--- src/rtl/usb_tx_sched.sv ---
// USB packet scheduler: arbitrates handshake vs. data requests and streams
// PID, payload and CRC16 bytes to usb_tx, enforcing an inter-packet gap.
module usb_tx_sched #(
  parameter int IPG_CYCLES = 32
) (
  input  logic       clk,
  input  logic       reset,
  input  logic       hs_req,
  input  logic [3:0] hs_pid,
  output logic       hs_done,
  input  logic       tx_req,
  input  logic [3:0] tx_pid,
  input  logic       tx_zlp,
  input  logic [7:0] tx_data,
  input  logic       tx_valid,
  input  logic       tx_last,
  output logic       tx_ready,
  output logic       tx_done,
  output logic       tx_err,
  output logic [7:0] data,
  output logic       valid,
  input  logic       ready
);

  localparam int GW = (IPG_CYCLES > 1) ? $clog2(IPG_CYCLES) : 1;
  localparam logic [GW-1:0] GAP_LOAD = GW'(IPG_CYCLES - 1);

  typedef enum logic [2:0] {
    S_IDLE, S_PID, S_DATA, S_CRC_LO, S_CRC_HI, S_EOP, S_GAP
  } state_t;

  state_t        r_state;
  logic [GW-1:0] r_gap;
  logic          r_arm;
  logic          r_gnt_hs;
  logic          r_zlp;
  logic [15:0]   r_crc;
  logic [7:0]    r_data;
  logic          r_valid;
  logic          r_hs_done;
  logic          r_tx_done;
  logic          r_tx_err;

  logic          w_take;
  logic          w_pay;
  logic [15:0]   w_crc_nxt;

  // Reflected CRC16 (0x8005 reversed = 0xA001), one byte LSB-first.
  function automatic logic [15:0] crc16_upd(input logic [15:0] c, input logic [7:0] d);
    logic [15:0] x;
    x = c ^ {8'h00, d};
    for (int i = 0; i < 8; i++)
      x = x[0] ? ((x >> 1) ^ 16'hA001) : (x >> 1);
    return x;
  endfunction

  assign w_take    = r_valid & ready;
  assign w_pay     = (r_state == S_DATA) & ready & tx_valid;
  assign w_crc_nxt = crc16_upd(r_crc, tx_data);

  always_ff @(posedge clk or negedge reset) begin
    if (!reset) begin
      r_state   <= S_IDLE;
      r_gap     <= '0;
      r_arm     <= 1'b0;
      r_gnt_hs  <= 1'b0;
      r_zlp     <= 1'b0;
      r_crc     <= 16'hFFFF;
      r_data    <= 8'h00;
      r_valid   <= 1'b0;
      r_hs_done <= 1'b0;
      r_tx_done <= 1'b0;
      r_tx_err  <= 1'b0;
    end else begin
      // r_arm holds off granting on the first edge after reset release.
      r_arm     <= 1'b1;
      r_hs_done <= 1'b0;
      r_tx_done <= 1'b0;
      r_tx_err  <= 1'b0;
      case (r_state)
        S_IDLE: begin
          if (r_arm && (r_gap == '0) && (hs_req || tx_req)) begin
            r_state  <= S_PID;
            r_valid  <= 1'b1;
            r_crc    <= 16'hFFFF;
            r_gnt_hs <= hs_req;
            r_zlp    <= tx_zlp;
            // PID in the low nibble, check nibble high: goes out LSB-first.
            r_data   <= hs_req ? {~hs_pid, hs_pid} : {~tx_pid, tx_pid};
          end
        end
        S_PID: begin
          if (w_take) begin
            if (r_gnt_hs) begin
              r_state   <= S_EOP;
              r_valid   <= 1'b0;
              r_hs_done <= 1'b1;
            end else if (r_zlp) begin
              r_state <= S_CRC_LO;
              r_data  <= ~r_crc[7:0];
            end else begin
              r_state <= S_DATA;
            end
          end
        end
        S_DATA: begin
          if (w_take) begin
            if (tx_valid) begin
              r_crc <= w_crc_nxt;
              if (tx_last) begin
                r_state <= S_CRC_LO;
                r_data  <= ~w_crc_nxt[7:0];
              end
            end else begin
              // Underrun: truncate the packet without CRC.
              r_state   <= S_EOP;
              r_valid   <= 1'b0;
              r_tx_done <= 1'b1;
              r_tx_err  <= 1'b1;
            end
          end
        end
        S_CRC_LO: begin
          if (w_take) begin
            r_state <= S_CRC_HI;
            r_data  <= ~r_crc[15:8];
          end
        end
        S_CRC_HI: begin
          if (w_take) begin
            r_state   <= S_EOP;
            r_valid   <= 1'b0;
            r_tx_done <= 1'b1;
          end
        end
        S_EOP: begin
          r_state  <= S_GAP;
          r_gap    <= GAP_LOAD;
          r_gnt_hs <= 1'b0;
          r_data   <= 8'h00;
        end
        S_GAP: begin
          if (r_gap == '0) r_state <= S_IDLE;
          else             r_gap   <= r_gap - GW'(1);
        end
        default: r_state <= S_IDLE;
      endcase
    end
  end

  assign data     = (r_state == S_DATA) ? tx_data : r_data;
  assign valid    = r_valid;
  assign tx_ready = w_pay;
  assign hs_done  = r_hs_done;
  assign tx_done  = r_tx_done;
  assign tx_err   = r_tx_err;

endmodule

--- config.mk ---
export PLATFORM = ihp-sg13g2
export DESIGN_NAME = usb_tx_sched
export DESIGN_NICKNAME = d
export VERILOG_FILES = /design/src/rtl/usb_tx_sched.sv
export SDC_FILE = /design/constraint.sdc
export NUM_CORES = 1
export LEC_CHECK = 0
export BUFFER_PORTS_ARGS = -buffer_cell sg13g2_buf_2
export CORE_UTILIZATION = 58
export CTS_CLUSTER_DIAMETER = 120
export DETAILED_ROUTE_END_ITERATION = 8
export GPL_ROUTABILITY_DRIVEN = 1
export PLACE_DENSITY = 0.82
export SLEW_MARGIN = 20
export SYNTH_ARGS = -nofsm -noshare
export SYNTH_HDL_FRONTEND = slang
export SYNTH_SLANG_ARGS = --single-unit
--- constraint.sdc ---
create_clock -name clk -period 1.8 [get_ports clk]
set_input_delay 0.18 -clock clk [delete_from_list [all_inputs] [get_ports clk]]
set_output_delay 0.18 -clock clk [all_outputs]
set_load 0.03 [all_outputs]
==> results of run 1 <==
## worst paths after layout
path                                   startpoint               endpoint  slack [ps]  depth (start not counted)
min in group asynchronous                   reset  r_crc[15]$_DFFE_PN1P_         150                          1
hold reg to reg             r_data[3]$_DFFE_PN0P_  r_data[3]$_DFFE_PN0P_         300                          2
setup reg to reg             r_crc[5]$_DFFE_PN1P_   r_crc[0]$_DFFE_PN1P_         290                          6
setup / recovery           r_state[2]$_DFFE_PN0P_                data[5]         170                          6
hold / removal                           tx_valid       tx_err$_DFF_PN0_         140                          2
max in group asynchronous                   reset  r_data[6]$_DFFE_PN0P_        1170                          3
## critical path, delay by kind of cell, from the launching register on
kind	cells	cell delay [ps]
buffers and inverters	3	470
DFF	1	240
muxes	1	180
and+or+nand+nor	2	340
## stage by stage
| stage | total power (µW) | std cells | setup slack [ps] | hold WS [ps] | area (µm²) |
|---|---|---|---|---|---|
| after global routing | 3180 | 336 | 26.0 | 124 | 4920 |
| final | 3020 | 336 | 165 | 136 | 4920 |
| after floorplan | 2330 | 279 | 483 | 239 | 4410 |
| after detailed placement | 2640 | 326 | 302 | 280 | 4790 |
| after CTS | 3010 | 336 | 175 | 124 | 4920 |
| after global placement | 2620 | 326 | 337 | 279 | 4790 |
## cell usage in the layout (no fill, tap or decap), drive strengths merged
cell and instances:
mux2 21, nand2 36, nor3 10, tiehi 1, or4 3, nand3b 1
inv 9, o21ai 36, xor2 6, nand3 7, buf 69, nor2 15
dfrbpq 39, a221oi 3, and2 6, and3 1, a22oi 11, or3 1
nand4 1, and4 2, a21o 9, a21oi 11, xnor2 15, nor2b 8
nor4 3, nand2b 5, or2 7
## cell families after synthesis
logic type,Yosys count
XOR/XNOR,21
flip-flops,39
AND/OR/NAND/NOR,106
other,1
buffers and inverters,21
multiplexers,21
AO/OA/AOI/OAI,70
## synth_stat cells, drive strengths merged, types with 7 or more instances
library cell	number
or2	7
a22oi	11
mux2	21
o21ai	36
buf	13
nor3	10
xnor2	15
dfrbpq	39
nand3	7
inv	8
nand2	36
a21o	9
nor2b	8
a21oi	11
nor2	15
## sequential cells by signal (all words and copies together), names as in the netlist
register / count
r_crc: 16
r_data: 8
r_gap: 5
r_state: 3
hs_done: 1
r_arm: 1
r_gnt_hs: 1
r_zlp: 1
tx_done: 1
tx_err: 1
valid: 1
## power breakdown
part / internal [µW] / total [µW] / switching (µW)
registers: 1400 / 1500 / 108
clock network: 185 / 382 / 197
logic: 457 / 1140 / 678
## cell type report
cell class | count | area, µm² | area share (%)
clock buffers | 9 | 131 | 2.65
clock inverters | 1 | 5.44 | 0.111
inverters | 8 | 43.5 | 0.885
multi-input cells | 218 | 2320 | 47.1
flip-flops and latches | 39 | 1910 | 38.8
tie cells | 1 | 7.26 | 0.147
repair buffers | 60 | 504 | 10.2
## metal layers
layer	routed length [µm]	global-route usage, %	vias to the layer above
Metal5	33	0	-
Metal4	375	0	4
Metal3	4090	13.9	64
Metal2	4180	20.4	1026
Metal1	-	-	1119
==> impl_metrics.yaml, run 1 <==
floorplan:
  core_mm2: 0.00722
  row_count: 22
  pin_count: 37
  die_w_um: 122
  dieArea_mm2: 0.0149
  die_h_um: 122
  taps: 0
  initial_core_util_pct: 61.0
synthesis:
  synthFlopType: "dfrbpq_1"
  ys_seq_area_share_pct: 43.4
  synth_warnings: 1
  yosysTopAreaCellShare_pct: 43.4
  syn_inst: 279
  synthMuxAreaShare_pct: 8.73
  synthSimpleGateAreaFrac_pct: 21.0
  synth_fp_nets: 303
  synth-compound-area-share_pct: 16.0
  synthDistinctLibCells: 33
  synth_seq_cells: 39
  synth_comb_area_leader: "simple AND/OR/NAND/NOR gates"
  yosysTopAreaCell: "dfrbpq_1"
  syn_area_mm2: 0.00441
  synth.top_cells.by_area: "dfrbpq_1 43%, mux2_1 7.8%, o21ai_1 7.4%"
  synthXorXnorAreaFrac_pct: 6.92
  avgSynthCellArea_um2: 15.8
timing:
  skew_ps: 5.16
  slew_headroom_pct: 85.6
  tightest_slew_ps: 361
  rsz0062_at_grt: "no"
  period_needed_ps: 1630
  drv_fanout: 0
  maxSlewViolCount: 0
  hold_viol_final: 0
  min_period_over_period_pct: 90.8
  fmax_mhz: 612
  finalSetupViolations: 0
  setup_tns_ps: 0
power_and_ir_drop:
  ir_drop_mv: 6.65
  power_density_mw_per_mm2: 614
  p_leak_uw: 0.170
global_routing:
  grt_overflow: 0
  antenna_found_initial: 0
  grt_max_degree: 9
  grt_pass1_vias: 2269
  grt_pass1_wl_um: 13800
  track_usage_pct: 8.38
clocking:
  cts-resized-gates: 0
  root_buffer: "buf_4"
  htree_num_levels: 3
  cts_tree: "done"
  ctsHoldBuffers: 0
  clockBufferDepth: 2
  clkTransAtPathRegs_ps: 40
  cts_num_sinks: 39
  cts_made_buffers: 9
  cts_setup_buffers: 0
  clock_latency_ps: 230
routing:
  drt_iter0_drc: 148
  drt-pass1-iter-count: 4
  drt-wirelength-per-cell_um: 25.8
  drt-total-wl_um: 8680
  num_vias: 2213
  postRouteAntennaNets: 0
  viasPerCell: 6.59
  drc: 0
finish:
  num_antenna_cells: 0
  nFillCells: 358
  drive_above_1_share_pct: 15.8
  syn_to_final_growth_pct: 11.7
  nets: 361
  utilization_pct: 68.1
setup_path:
  critPathArrivalTime_ps: 1450
  crit_fanout: 8
  worstSetupPathType: "reg2out"
  crit_required_ps: 1620
  cpMostUsedCell: "buf_2"
  end_kind: "primary output"
  worstPathCellList: "buf_2, nor2_1, nand2_1, buf_1, mux2_1, buf_2"
  critPathLaunchType: "flip-flop"
  cpPeakStageDelay_ps: 240
  critical-path-slowest-cell: "dfrbpq_1"
job:
  maxCapViolations: 0
min_path:
  hp-class: "in2reg"
placed_design:
  io_buffer_count: 36
  gp_congestion: 0.484
  dp.final_hpwl_um: 6870
status:
  status: "complete, no violations"
(Power assumes the default switching activity.)
==> run 2: changes to the inputs <==
ABC_AREA = 1   (was unset)
==> run 2 against run 1 <==
  * Combinational power up 25%
  * Cell count up 8.3%
  * Synthesized cell count grew 9.0%
  * Hold slack better by 15 ps
  * Clock skew increased by 4.0 ps
  * Clock power barely moved
  * Worst setup slack improved by 7.8 ps
  * Maximum frequency grew 0.48%
  * Critical path type unchanged
==> impl_metrics.yaml, run 2 <==
routing:
  drc: 0
  postRouteAntennaNets: 0
  drt-pass1-iter-count: 4
  viasPerCell: 6.08
  drt_iter0_drc: 104
  drt-total-wl_um: 8280
  wl_metal2_um: 4310
  drt-wirelength-per-cell_um: 22.7
  wl_metal3_um: 3690
  wl_metal4_um: 287
  num_vias: 2214
synthesis:
  synthDistinctLibCells: 26
  ys_seq_area_share_pct: 44.5
  synth_common_cells: "48 x nand2_1, 39 x dfrbpq_1, 35 x o21ai_1, 34 x inv_1, 22 x a21oi_1"
  syn_inst: 304
  synth_most_common_cell: "nand2_1"
  synth_seq_cells: 39
  synth_fp_nets: 328
  yosysTopAreaCell: "dfrbpq_1"
  syn_area_mm2: 0.00430
  synth_warnings: 1
  synth.top_cells.by_area: "dfrbpq_1 44%, nand2_1 8.1%, o21ai_1 7.4%"
  yosysTopAreaCellShare_pct: 44.5
  avgSynthCellArea_um2: 14.1
  synthFlopType: "dfrbpq_1"
timing:
  setup_tns_ps: 0
  fmax_mhz: 615
  slew_headroom_pct: 85.5
  min_period_over_period_pct: 90.4
  rsz0062_at_grt: "no"
  period_needed_ps: 1630
  drv_fanout: 0
  skew_ps: 9.15
  hold_viol_final: 0
  maxSlewViolCount: 0
  finalSetupViolations: 0
  tightest_slew_ps: 365
  worst_slack_ps: 173
job:
  maxCapViolations: 0
setup_path:
  worstSetupPathType: "reg2out"
  end_kind: "primary output"
  crit_fanout: 7
  critPathLaunchType: "flip-flop"
  cpPeakStageDelay_ps: 240
  worstPathCellList: "inv_1, nor2_2, inv_2, nor2_2, buf_1, buf_2, nand2_1, o21ai_1, buf_2"
  critical-path-slowest-cell: "dfrbpq_1"
  worstRegToRegCells: 13
  critPathArrivalTime_ps: 1450
  crit_required_ps: 1620
floorplan:
  taps: 0
  die_w_um: 121
  core_mm2: 0.00711
  row_count: 22
  initial_core_util_pct: 60.5
  die_h_um: 121
  dieArea_mm2: 0.0147
  pin_count: 37
global_routing:
  grt_pass1_vias: 2190
  grt_overflow: 0
  grt_max_degree: 9
  track_usage_pct: 8.07
  antenna_found_initial: 0
  grt_pass1_wl_um: 13100
power_and_ir_drop:
  p_leak_uw: 0.166
  ir_drop_mv: 6.53
  power_density_mw_per_mm2: 736
placed_design:
  dpl_worst_slack_ps: 283
  io_buffer_count: 36
  dp.final_hpwl_um: 6570
  gp_congestion: 0.502
  dp.cells: 350
finish:
  final_common_cell: "nand2_1"
  top_regs: "r_crc: 16 flops, r_data: 8 flops, r_gap: 5 flops"
  final_cell_mix: "48 x nand2_1, 39 x dfrbpq_1, 38 x buf_2"
  drive_above_1_share_pct: 17.6
  syn_to_final_growth_pct: 12.6
  largest_register_ffs: 16
  top_register: "r_crc"
  nets: 389
  num_antenna_cells: 0
  finalNonFillerCells: 364
status:
  status: "complete, no violations"
clocking:
  root_buffer: "buf_4"
  clockBufferDepth: 2
  clkTransAtPathRegs_ps: 50
  clock_latency_ps: 230
  htree_num_levels: 3
  ctsHoldBuffers: 0
  cts_made_buffers: 9
  cts_tree: "done"
  cts_num_sinks: 39
min_path:
  hp-class: "in2async"
run 2: timing repair:
item | 4_1_cts | 5_1_grt
setup endpoints to repair | 0 | 5
endpoints found under the hold margin | 0 | 0
setup buffers | 0 | 4
resized for setup | 0 | 2
run 2: kinds of logic after synthesis:
logic type / Yosys count / share of synthesized area, %
AND/OR/NAND/NOR: 123 / 24.1
AO/OA/AOI/OAI: 72 / 16.3
buffers and inverters: 46 / 6.92
flip-flops: 39 / 44.5
XOR/XNOR: 20 / 6.75
multiplexers: 3 / 1.27
other: 1 / 0.169
run 2: worst max-delay path, delay by kind of cell (launching register included):
kind | cells | cell delay (ps)
AO/OA/AOI/OAI | 1 | 50
buffers and inverters | 5 | 610
AND/OR/NAND/NOR | 3 | 310
flip-flops | 1 | 240
run 2: final cells by class:
cell class	count	area (µm²)
clock buffer	9	131
clock inverter	1	5.44
fill	366	2260
inverter	39	221
multi-input combinational	218	2080
sequential	39	1910
tie	1	7.26
timing repair buffer	57	483
run 2: report_power, final:
part / total, µW / switching, µW / internal, µW
clock: 385 / 200 / 185
sequential: 1760 / 140 / 1620
combinational: 1420 / 905 / 516
total: 3560 / 1250 / 2320
run 2: stage by stage:
stage | cell area, µm² | utilization [%] | total power, µW | hold WS, ps
global placement | 4670 | 65.8 | 3120 | 284
detailed placement | 4670 | 65.8 | 3160 | 286
global route | 4840 | 68.1 | 3780 | 139
CTS | 4810 | 67.7 | 3550 | 150
floorplan | 4300 | - | 2770 | 261
finish | 4840 | 68.1 | 3560 | 151
run 2: path summary, 6_finish.rpt:
path / startpoint / end / slack (ps)
setup / recovery: r_state[1]$_DFFE_PN0P_ / data[2] / 170
hold / removal: reset / r_data[3]$_DFFE_PN0P_ / 150
setup reg to reg: r_gap[1]$_DFFE_PN0P_ / r_crc[11]$_DFFE_PN1P_ / 260
hold reg to reg: r_data[3]$_DFFE_PN0P_ / r_data[3]$_DFFE_PN0P_ / 300
max in group asynchronous: reset / valid$_DFFE_PN0P_ / 1130
min in group clk: tx_zlp / r_zlp$_DFFE_PN0P_ / 160
run 2: layer usage:
layer / up-vias / part of all wire (%) / global-route usage (%)
Metal1: 1148 / - / -
Metal2: 1004 / 52 / 20.6
Metal3: 62 / 45 / 12.6
Metal4: 0 / 3.5 / 0
Metal5: - / 0 / 0
==> run 3: changes to the inputs <==
BUFFER_PORTS_ARGS = -buffer_cell sg13g2_buf_1   (was -buffer_cell sg13g2_buf_2)
==> run 3 against run 2 <==
  * Utilization is 0.69 points lower
  * Count of clock-buffer cells in the layout stayed put
  * Design area is 1.0% lower
  * Critical path type unchanged
  * Critical endpoint is now data[0]
  * Largest cell class unchanged
  * Largest power group unchanged
==> impl_metrics.yaml, run 3 (synthesized netlist as in run 2, its figures left out) <==
routing:
  wl_metal3_um: 3520
  drt_iter0_drc: 148
  viasPerCell: 5.96
  drc: 0
  drt-wirelength-per-cell_um: 21.7
  num_vias: 2174
  drt-pass1-iter-count: 4
  postRouteAntennaNets: 0
  drt-total-wl_um: 7930
  wl_metal4_um: 323
  wl_metal2_um: 4080
timing:
  min_period_over_period_pct: 91.8
  drv_fanout: 0
  maxSlewViolCount: 0
  fmax_mhz: 605
  period_needed_ps: 1650
  hold_viol_final: 0
  skew_ps: 5.99
  setup_tns_ps: 0
  rsz0062_at_grt: "no"
  tightest_slew_ps: 339
  finalSetupViolations: 0
  slew_headroom_pct: 86.5
setup_path:
  critPathArrivalTime_ps: 1470
  worstSetupPathType: "reg2out"
  end_kind: "primary output"
  crit_required_ps: 1620
  crit_fanout: 7
  critPathLaunchType: "flip-flop"
placed_design:
  gp_congestion: 0.521
  dp.final_hpwl_um: 6430
  dp.cells: 350
  io_buffer_count: 36
  place_area_mm2: 0.00461
global_routing:
  grt_pass1_vias: 2114
  antenna_found_initial: 0
  track_usage_pct: 7.78
  grt_max_degree: 9
  grt_overflow: 0
  grt_pass1_wl_um: 12500
power_and_ir_drop:
  p_leak_uw: 0.161
  power_density_mw_per_mm2: 736
  power.total_uw: 3530
  ir_drop_mv: 8.34
clocking:
  clkTransAtPathRegs_ps: 40
  cts_tree: "done"
  cts_num_sinks: 39
  clockBufferDepth: 2
  clock_latency_ps: 230
  htree_num_levels: 3
  cts_made_buffers: 9
  root_buffer: "buf_4"
status:
  status: "complete, no violations"
finish:
  top_register: "r_crc"
  final_common_cell: "buf_1"
  top_regs: "r_crc: 16 flops, r_data: 8 flops, r_gap: 5 flops"
  final_area_mm2: 0.00479
  nFillCells: 396
  nets: 390
  finalNonFillerCells: 365
  largest_register_ffs: 16
  final_cell_mix: "54 x buf_1, 48 x nand2_1, 39 x dfrbpq_1"
  num_antenna_cells: 0
  syn_to_final_growth_pct: 11.5
  drive_above_1_share_pct: 8.22
floorplan:
  row_count: 22
  die_w_um: 121
  initial_core_util_pct: 60.5
  dieArea_mm2: 0.0147
  taps: 0
  core_mm2: 0.00711
  pin_count: 37
  die_h_um: 121
min_path:
  hp-class: "in2reg"
job:
  maxCapViolations: 0
-- run 3: changes by cell type in the layout (fill, tap and decap cells not counted), sizes merged --
cell  change
buf       +1
-- run 3: cell type report --
type | count | area (µm²) | share of cell area [%]
tie | 1 | 7.26 | 0.151
clock buffer | 9 | 131 | 2.73
sequential | 39 | 1910 | 39.9
clock inverter | 1 | 5.44 | 0.114
timing repair buffer | 58 | 434 | 9.05
inverter | 39 | 221 | 4.62
multi-input combinational | 218 | 2080 | 43.5
-- run 3: repair_timing --
item / CTS / global route
hold buffers: 0 / 0
setup buffers: 0 / 5
setup endpoints to repair: 0 / 4
resized for setup: 0 / 2
-- run 3: metal layers --
metal / up-vias / part of all wire, % / global-route usage (%)
Metal5: - / 0 / 0
Metal4: 0 / 4.1 / 0.163
Metal3: 64 / 44 / 12.1
Metal2: 957 / 51 / 19.8
Metal1: 1153 / - / -
-- run 3: metrics by stage --
| stage | setup slack [ps] | utilization (%) | hold WS (ps) |
|---|---|---|---|
| floorplan | 490 | - | 261 |
| global placement | 317 | 64.9 | 286 |
| detailed placement | 213 | 64.9 | 289 |
| CTS | 47.7 | 66.9 | 159 |
| global route | 18.0 | 67.4 | 153 |
| finish | 147 | 67.4 | 161 |
-- run 3: worst max-delay path, stage by stage (launching register included) --
cell and delay [ps]:
dfrbpq_1 230, inv_1 70, nor2_2 150, inv_2 70, nor2_2 110, buf_2 120
buf_1 160, mux2_1 190, buf_1 140
-- run 3: final timing paths --
| kind | depth (start not counted) | startpoint | endpoint | slack (ps) |
|---|---|---|---|---|
| setup / recovery | 8 | r_state[1]$_DFFE_PN0P_ | data[0] | 150 |
| hold / removal | 2 | tx_zlp | r_zlp$_DFFE_PN0P_ | 160 |
| setup reg to reg | 13 | r_gap[0]$_DFFE_PN0P_ | r_crc[5]$_DFFE_PN1P_ | 200 |
| hold reg to reg | 2 | r_data[1]$_DFFE_PN0P_ | r_data[1]$_DFFE_PN0P_ | 290 |
| max in group asynchronous | 3 | reset | tx_done$_DFF_PN0_ | 1140 |
| min in group asynchronous | 1 | reset | r_data[3]$_DFFE_PN0P_ | 280 |
-- run 3: power by group --
group / internal [µW] / total, µW / switching [µW]
clock network: 185 / 377 / 192
registers: 1620 / 1750 / 138
logic: 494 / 1400 / 902
